`config.mk`:
```
export PLATFORM = ihp-sg13g2
export DESIGN_NAME = fpu_addsub_arbiter
export DESIGN_NICKNAME = d
export VERILOG_FILES = /design/src/rtl/fpu_addsub_arbiter.sv
export SDC_FILE = /design/constraint.sdc
export NUM_CORES = 1
export LEC_CHECK = 0
export BUFFER_PORTS_ARGS = -buffer_cell sg13g2_buf_2
export CAP_MARGIN = 15
export CELL_PAD_IN_SITES_DETAIL_PLACEMENT = 1
export CELL_PAD_IN_SITES_GLOBAL_PLACEMENT = 1
export CORE_ASPECT_RATIO = 1.2
export CORE_MARGIN = 25
export CORE_UTILIZATION = 36
export CTS_BUF_LIST = sg13g2_buf_4 sg13g2_buf_8
export CTS_CLUSTER_SIZE = 6
export DETAILED_ROUTE_END_ITERATION = 8
export MAX_ROUTING_LAYER = Metal4
export PLACE_DENSITY_LB_ADDON = 0.1
export SYNTH_ARGS = -nofsm -noshare
export SYNTH_HDL_FRONTEND = slang
export SYNTH_SLANG_ARGS = --single-unit
export TNS_END_PERCENT = 1
```
`constraint.sdc`:
```
create_clock -name clk -period 1.4 [get_ports clk]
set_clock_uncertainty 0.15 [all_clocks]
set_input_delay 0.28 -clock clk [delete_from_list [all_inputs] [get_ports clk]]
set_output_delay 0.28 -clock clk [all_outputs]
set_load 0.005 [all_outputs]
```
`src/rtl/fpu_addsub_arbiter.sv`:
```
// Round-robin arbiter sharing one fixed-latency FP32 add/sub datapath between two requesters.
// Optional per-requester completion counters are enabled with `define FPU_ARB_PERF_CNT_EN.
module fpu_addsub_arbiter #(
   parameter int unsigned LATENCY = 3,
   parameter int unsigned CNT_W   = 16
) (
   input  logic             clk,
   input  logic             rst,
   input  logic [1:0]       req_valid,
   output logic [1:0]       req_ready,
   input  logic [63:0]      req_a,
   input  logic [63:0]      req_b,
   input  logic [1:0]       req_sub,
   output logic             dp_start,
   output logic [31:0]      dp_a,
   output logic [31:0]      dp_b,
   output logic             dp_sub,
   input  logic [31:0]      dp_result,
   input  logic [2:0]       dp_flags,
   output logic [1:0]       resp_valid,
   input  logic [1:0]       resp_ready,
   output logic [31:0]      resp_data,
   output logic [2:0]       resp_flags,
   output logic             busy,
   output logic [CNT_W-1:0] perf_cnt0,
   output logic [CNT_W-1:0] perf_cnt1
);

   localparam int unsigned OP_W   = 32;
   localparam int unsigned FLAG_W = 3;
   localparam int unsigned LCNT_W = 4;

   typedef enum logic [1:0] {
      S_IDLE  = 2'd0,
      S_START = 2'd1,
      S_WAIT  = 2'd2,
      S_RESP  = 2'd3
   } state_t;

   state_t              r_state;
   state_t              w_next_state;
   logic                w_accept;
   logic                w_capture;
   logic                w_handshake;
   logic                w_gnt;
   logic [OP_W-1:0]     w_sel_a;
   logic [OP_W-1:0]     w_sel_b;
   logic                w_sel_sub;

   logic                r_prio;
   logic                r_owner;
   logic [LCNT_W-1:0]   r_cnt;
   logic                r_dp_start;
   logic [OP_W-1:0]     r_dp_a;
   logic [OP_W-1:0]     r_dp_b;
   logic                r_dp_sub;
   logic [1:0]          r_resp_valid;
   logic [OP_W-1:0]     r_resp_data;
   logic [FLAG_W-1:0]   r_resp_flags;
   logic                r_busy;

   // Operand mux for the granted requester
   assign w_sel_a   = w_gnt ? req_a[63:32] : req_a[31:0];
   assign w_sel_b   = w_gnt ? req_b[63:32] : req_b[31:0];
   assign w_sel_sub = w_gnt ? req_sub[1]   : req_sub[0];

   always_ff @(posedge clk) begin
      if (rst) r_state <= S_IDLE;
      else     r_state <= w_next_state;
   end

   always_comb begin
      w_next_state = r_state;
      w_accept     = 1'b0;
      w_capture    = 1'b0;
      w_handshake  = 1'b0;
      req_ready    = 2'b00;
      // Priority holder wins only on contention; a lone requester is always granted
      w_gnt        = (&req_valid) ? r_prio : req_valid[1];
      case (r_state)
         S_IDLE: begin
            if (|req_valid) begin
               w_accept         = 1'b1;
               req_ready[w_gnt] = 1'b1;
               w_next_state     = S_START;
            end
         end
         S_START: w_next_state = S_WAIT;
         S_WAIT: begin
            if (r_cnt == '0) begin
               w_capture    = 1'b1;
               w_next_state = S_RESP;
            end
         end
         S_RESP: begin
            if (resp_ready[r_owner]) begin
               w_handshake  = 1'b1;
               w_next_state = S_IDLE;
            end
         end
         default: w_next_state = S_IDLE;
      endcase
   end

   always_ff @(posedge clk) begin
      if (rst) begin
         r_prio       <= 1'b0;
         r_owner      <= 1'b0;
         r_cnt        <= '0;
         r_dp_start   <= 1'b0;
         r_dp_a       <= '0;
         r_dp_b       <= '0;
         r_dp_sub     <= 1'b0;
         r_resp_valid <= 2'b00;
         r_resp_data  <= '0;
         r_resp_flags <= '0;
         r_busy       <= 1'b0;
      end else begin
         r_dp_start <= w_accept;
         if (w_accept) begin
            r_dp_a   <= w_sel_a;
            r_dp_b   <= w_sel_b;
            r_dp_sub <= w_sel_sub;
            r_owner  <= w_gnt;
            r_busy   <= 1'b1;
         end
         // Down-counter spans exactly LATENCY cycles of WAIT
         if (r_state == S_START)
            r_cnt <= LCNT_W'(LATENCY - 1);
         else if (r_state == S_WAIT && r_cnt != '0)
            r_cnt <= r_cnt - LCNT_W'(1);
         if (w_capture) begin
            r_resp_data  <= dp_result;
            r_resp_flags <= dp_flags;
            r_resp_valid <= r_owner ? 2'b10 : 2'b01;
         end
         if (w_handshake) begin
            r_resp_valid <= 2'b00;
            r_prio       <= ~r_owner;
            r_busy       <= 1'b0;
         end
      end
   end

`ifdef FPU_ARB_PERF_CNT_EN
   logic [CNT_W-1:0] r_perf0;
   logic [CNT_W-1:0] r_perf1;

   // Saturating completion counters, bumped on response handshake
   always_ff @(posedge clk) begin
      if (rst) begin
         r_perf0 <= '0;
         r_perf1 <= '0;
      end else if (w_handshake) begin
         if (!r_owner && r_perf0 != '1) r_perf0 <= r_perf0 + CNT_W'(1);
         if (r_owner && r_perf1 != '1)  r_perf1 <= r_perf1 + CNT_W'(1);
      end
   end

   assign perf_cnt0 = r_perf0;
   assign perf_cnt1 = r_perf1;
`else
   assign perf_cnt0 = '0;
   assign perf_cnt1 = '0;
`endif

   assign dp_start   = r_dp_start;
   assign dp_a       = r_dp_a;
   assign dp_b       = r_dp_b;
   assign dp_sub     = r_dp_sub;
   assign resp_valid = r_resp_valid;
   assign resp_data  = r_resp_data;
   assign resp_flags = r_resp_flags;
   assign busy       = r_busy;

endmodule
```
# --- After elaboration in Yosys (flattened, before gate mapping) ---
# Cells that the tools add are included.
op_classes:
  reduce_logical: 11
  muxes: 23
  eq_ne: 6
  n_bitwise: 1
  n_addsub: 1
  n_lt_le_gt_ge: 3
ops:
  columns: ["op", "count"]
  rows:
  - ["2-to-1 mux 32 bit", 2]
  - ["2-to-1 mux 2 bit", 8]
  - ["2-to-1 mux 1 bit", 11]
  - ["case mux 2 bit (4 select lines)", 1]
  - ["inequality test 2 bit, second input constant", 3]
  - ["OR reduction 2 bit", 3]
  - ["equality test 2 bit, second input constant", 2]
  - ["logical NOT 4 bit", 1]
  - ["less-than comparator 1 x 2 -> 1 bit, second input constant", 2]
  - ["nonzero test 4 bit", 1]
  - ["subtractor 4 x 1 -> 4 bit, second input constant", 1]
  - ["AND reduction 3 bit", 1]
  - ["equality test 2 x 1 -> 1 bit, second input constant", 1]
  - ["logical AND 1 bit", 2]
  - ["logical NOT 2 bit", 1]
  - ["AND reduction 2 bit", 1]
  - ["nonzero test 2 bit", 1]
  - ["demux 1 bit (select 1 bit)", 1]
  - [">= comparator 1 bit, second input constant", 1]
  - ["NOT 1 bit", 1]
word_totals:
  out_inout_bits: 138
  reg_bits: 112
  input_bits: 171
  word_cells: 58

# --- Depth between registers and ports, before layout ---
depth:
  depth_word: 8
  depth_mapped: 8
  depth_no_buf: 4

# --- Worst setup path before layout ---
# No wires, ideal clock.
synth_timing:
  kind: "reg2reg"
  from: "reg r_state[0]"
  to: "reg r_resp_data[23] (netlist: resp_data[23])"
  arrival_ns: 0.861
  slack_ns: 0.262
  n_path_buf: 3
  t_required_ns: 1.124
  setup_ns: 0.126
  path_stages_with_launch: 8
  period_less_slack_ns: 1.138
  path_cell_list: "dfrbpq_1 > or2_1 > buf_4 > nor4_2 > buf_4 > buf_8 > nand2_1 > a21oi_1"
synth_via:
  elab_chain_cells: 2
synth_rtl:
  columns: ["element", "line", "rtl"]
  rows:
  - ["start: declaration", "40", "state_t r_state;"]
  - ["start signal: assignment", "69", "else r_state <= w_next_state;"]
  - ["equality test 2 bit", "80", "case (r_state)"]
  - ["2-to-1 mux 1 bit", "80", null]
  - ["end signal: assignment", "133", "r_resp_data <= dp_result;"]
  - ["end: declaration", "58", "logic [OP_W-1:0] r_resp_data;"]
# Every way passes these cells.
# A chain may end at the register's enable or synchronous reset.

# --- Worst setup path in the final report ---
layout_timing:
  from: "reg r_state[0]"
  to: "out req_ready[0]"
layout_via:
  elab_chain_cells: 2
layout_rtl:
  columns: ["element", "line", "rtl"]
  rows:
  - ["logical NOT 2 bit", "80", null]
  - ["2-to-1 mux 2 bit", "80", null]
  - ["end: declaration", "10", "output logic [1:0] req_ready,"]
# Every way passes these cells.

==> results.json <==
{
  "num_rows": 46,
  "die_h_microns": 227,
  "cts_buffer_depth": 2,
  "irDropWorstVdd_uv": 7680,
  "antenna_found_initial": 0,
  "overflow": 0,
  "drt_first_pass_iters": 4,
  "vias": 5094,
  "syn_inst": 547,
  "hold_class": "in2reg",
  "via_per_inst": 5.18,
  "place_area_sq_um": 12800,
  "max_freq_mhz": 750,
  "holdPathEnd": "resp_data[14]$_SDFFE_PP0P_",
  "maxCapViolCount": 0,
  "io_pins": 309,
  "start_kind": "flip-flop",
  "seq_area_frac_synth_pct": 58.4,
  "grt_pass1_wl_microns": 43000,
  "p_total_mw": 7.80,
  "taps": 0,
  "syn_avg_cell_area_sq_um": 17.2,
  "hpwl_microns": 26000,
  "initial_core_util_pct": 36.8,
  "min_period_over_period_pct": 95.2,
  "dp.cells": 963,
  "violations": "fanout limit",
  "syn-cell-area_sq_um": 9400,
  "synth_cell_types": 26,
  "dieArea_sq_um": 44800,
  "slew_violations": 0,
  "worst_pin_slew_ns": 0.176,
  "relSlewSlack_pct": 93.0,
  "numCtsBuffers": 17,
  "cp.required_ns": 0.97,
  "cts.sinks": 112,
  "p_leak_nw": 734,
  "yosys_warnings": 1,
  "drc": 0,
  "ctsHoldBuffers": 0,
  "critPathCaptureType": "output pin",
  "instances_no_fill": 984,
  "synthFlopType": "dfrbpq_1",
  "insertion_delay_ns": 0.23,
  "clk_pin_slew_ns": 0.03,
  "rsz0062_at_grt": "true",
  "reg2reg_slack_ns": 0.10,
  "area_growth_pct": 41.5,
  "drive_gt1_share_pct": 33.2,
  "tritoncts": "done",
  "whs_path_depth": 3,
  "r2r-end": "dp_b[31]$_SDFFE_PP0P_",
  "grt_pass1_vias": 5625,
  "design_area_sq_um": 13300,
  "wl_per_cell_microns": 30.4,
  "drv_fanout": 1,
  "worstReg2RegStart": "r_state[0]$_SDFFE_PP0P_",
  "fill_cells": 1844,
  "grt_usage_pct": 12.1,
  "finalHoldViolCount": 0,
  "core-area_sq_um": 25500,
  "die_w_microns": 198,
  "whs_ns": 0.0647,
  "period_needed_ns": 1.33,
  "cts_root_buf": "buf_8",
  "ys_seq_elements": 112,
  "rr_worst_depth": 7,
  "crit_start": "r_state[0]$_SDFFE_PP0P_",
  "grt_max_degree": 17,
  "run_status": "complete, but fails checks",
  "critPathArrivalTime_ns": 0.90,
  "routed_wirelength_microns": 29900,
  "crit_type": "reg2out",
  "min_from": "dp_result[14]",
  "cts_max_level": 4,
  "final_antenna_net_count": 0,
  "path_max_fanout": 6,
  "diodes": 0,
  "drt_iter0_drc": 274,
  "cellPowerDensity_nw_per_um2": 586,
  "port_buffers": 276,
  "nets": 1157,
  "gp_congestion": 0.739,
  "finalSetupViolCount": 0,
  "fin_util_pct": 52.1
}
==> worst max-delay path by stage <==
stage                                 endpoint  depth (start not counted)
floorplan           resp_data[23]$_SDFFE_PP0P_                          7
global placement    resp_data[24]$_SDFFE_PP0P_                          6
detailed placement        dp_b[6]$_SDFFE_PP0P_                          8
CTS                               req_ready[0]                          4
global route                      req_ready[0]                          4
finish                            req_ready[0]                          4
==> critical path, stage by stage (launching register included) <==
cell,delay (ns)
dfrbpq_2,0.21
nor2_2,0.09
and3_2,0.18
buf_4,0.11
buf_2,0.08
==> layout by cell type, fill, tap and decap left out, types with 2 or more instances in the layout <==
cell type,n
a22oi_1,66
dfrbpq_2,3
inv_1,5
nand2b_1,3
nor2b_1,2
tiehi,112
nor4_1,2
nor2_1,6
buf_2,291
o21ai_1,6
and3_2,2
buf_4,5
buf_8,24
buf_1,53
nand2_1,141
nor3_1,2
a21oi_1,111
and2_1,2
tielo,32
dfrbpq_1,109
==> per-layer routing <==
metal   GRT usage, %  vias to the layer above  wire length [microns]
Metal5             -                        -                      0
Metal4         0.563                        0                    724
Metal3          13.3                       78                  12700
Metal2          22.1                     2339                  16500
Metal1             -                     2677                      -
==> through the flow <==
step | setup slack (ns) | TNS, ns
2_1_floorplan | 0.262 | 0
3_3_place_gp | 0.0992 | 0
3_5_place_dp | -0.00928 | -0.0202
4_1_cts | 0.0120 | 0
5_1_grt | -0.0297 | -0.0433
6_report | 0.0669 | 0
==> power by group <==
| group | internal [mW] | switching [mW] |
|---|---|---|
| registers | 4.76 | 0.116 |
| clock network | 0.886 | 0.749 |
| logic | 0.608 | 0.682 |
| total | 6.25 | 1.55 |
==> cells in the mapped netlist, types with 2 or more instances <==
cell | count | share of area (%)
buf_2 | 9 | 0.87
o21ai_1 | 6 | 0.58
and3_1 | 2 | 0.27
nor2b_1 | 2 | 0.19
inv_1 | 5 | 0.29
buf_4 | 12 | 1.9
buf_8 | 8 | 2.0
dfrbpq_1 | 112 | 58
and2_1 | 2 | 0.19
nor3_1 | 2 | 0.19
nor2_1 | 6 | 0.46
nor4_1 | 2 | 0.23
buf_1 | 49 | 3.8
a22oi_1 | 66 | 7.6
a21oi_1 | 111 | 11
nand2b_1 | 3 | 0.29
nand2_1 | 141 | 11
==> layout make-up <==
type	instances	area (sq um)	area share, %
Tie cell	144	1050	7.86
Sequential cell	112	5490	41.3
Inverter	5	27.2	0.205
Clock buffer	17	401	3.01
Timing Repair Buffer	356	3260	24.5
Multi-Input combinational cell	350	3070	23.1
==> sequential cells by signal, summed over array words and instances, names as in the netlist <==
name        count
dp_sub          1
r_prio          1
resp_flags      3
dp_b           32
r_state         2
r_owner         1
busy            1
r_cnt           4
resp_data      32
dp_start        1
dp_a           32
resp_valid      2
==> kinds of logic (layout without fill, tap and decap cells) <==
group | count (synthesis) | after routing | share of synthesized area (%)
AOI/OAI and AO/OA | 184 | 184 | 19.0
and+or+nand+nor | 165 | 165 | 13.4
other | 2 | 144 | 0.154
buffers and inverters | 83 | 378 | 8.80
muxes | 1 | 1 | 0.193
DFF | 112 | 112 | 58.4
==> timing repair <==
item,CTS,global route
gates resized for setup,5,11
pin swaps,3,3
setup endpoints to repair,2,68
setup buffers,4,0
No activity file was read; power rests on OpenSTA's default activity.
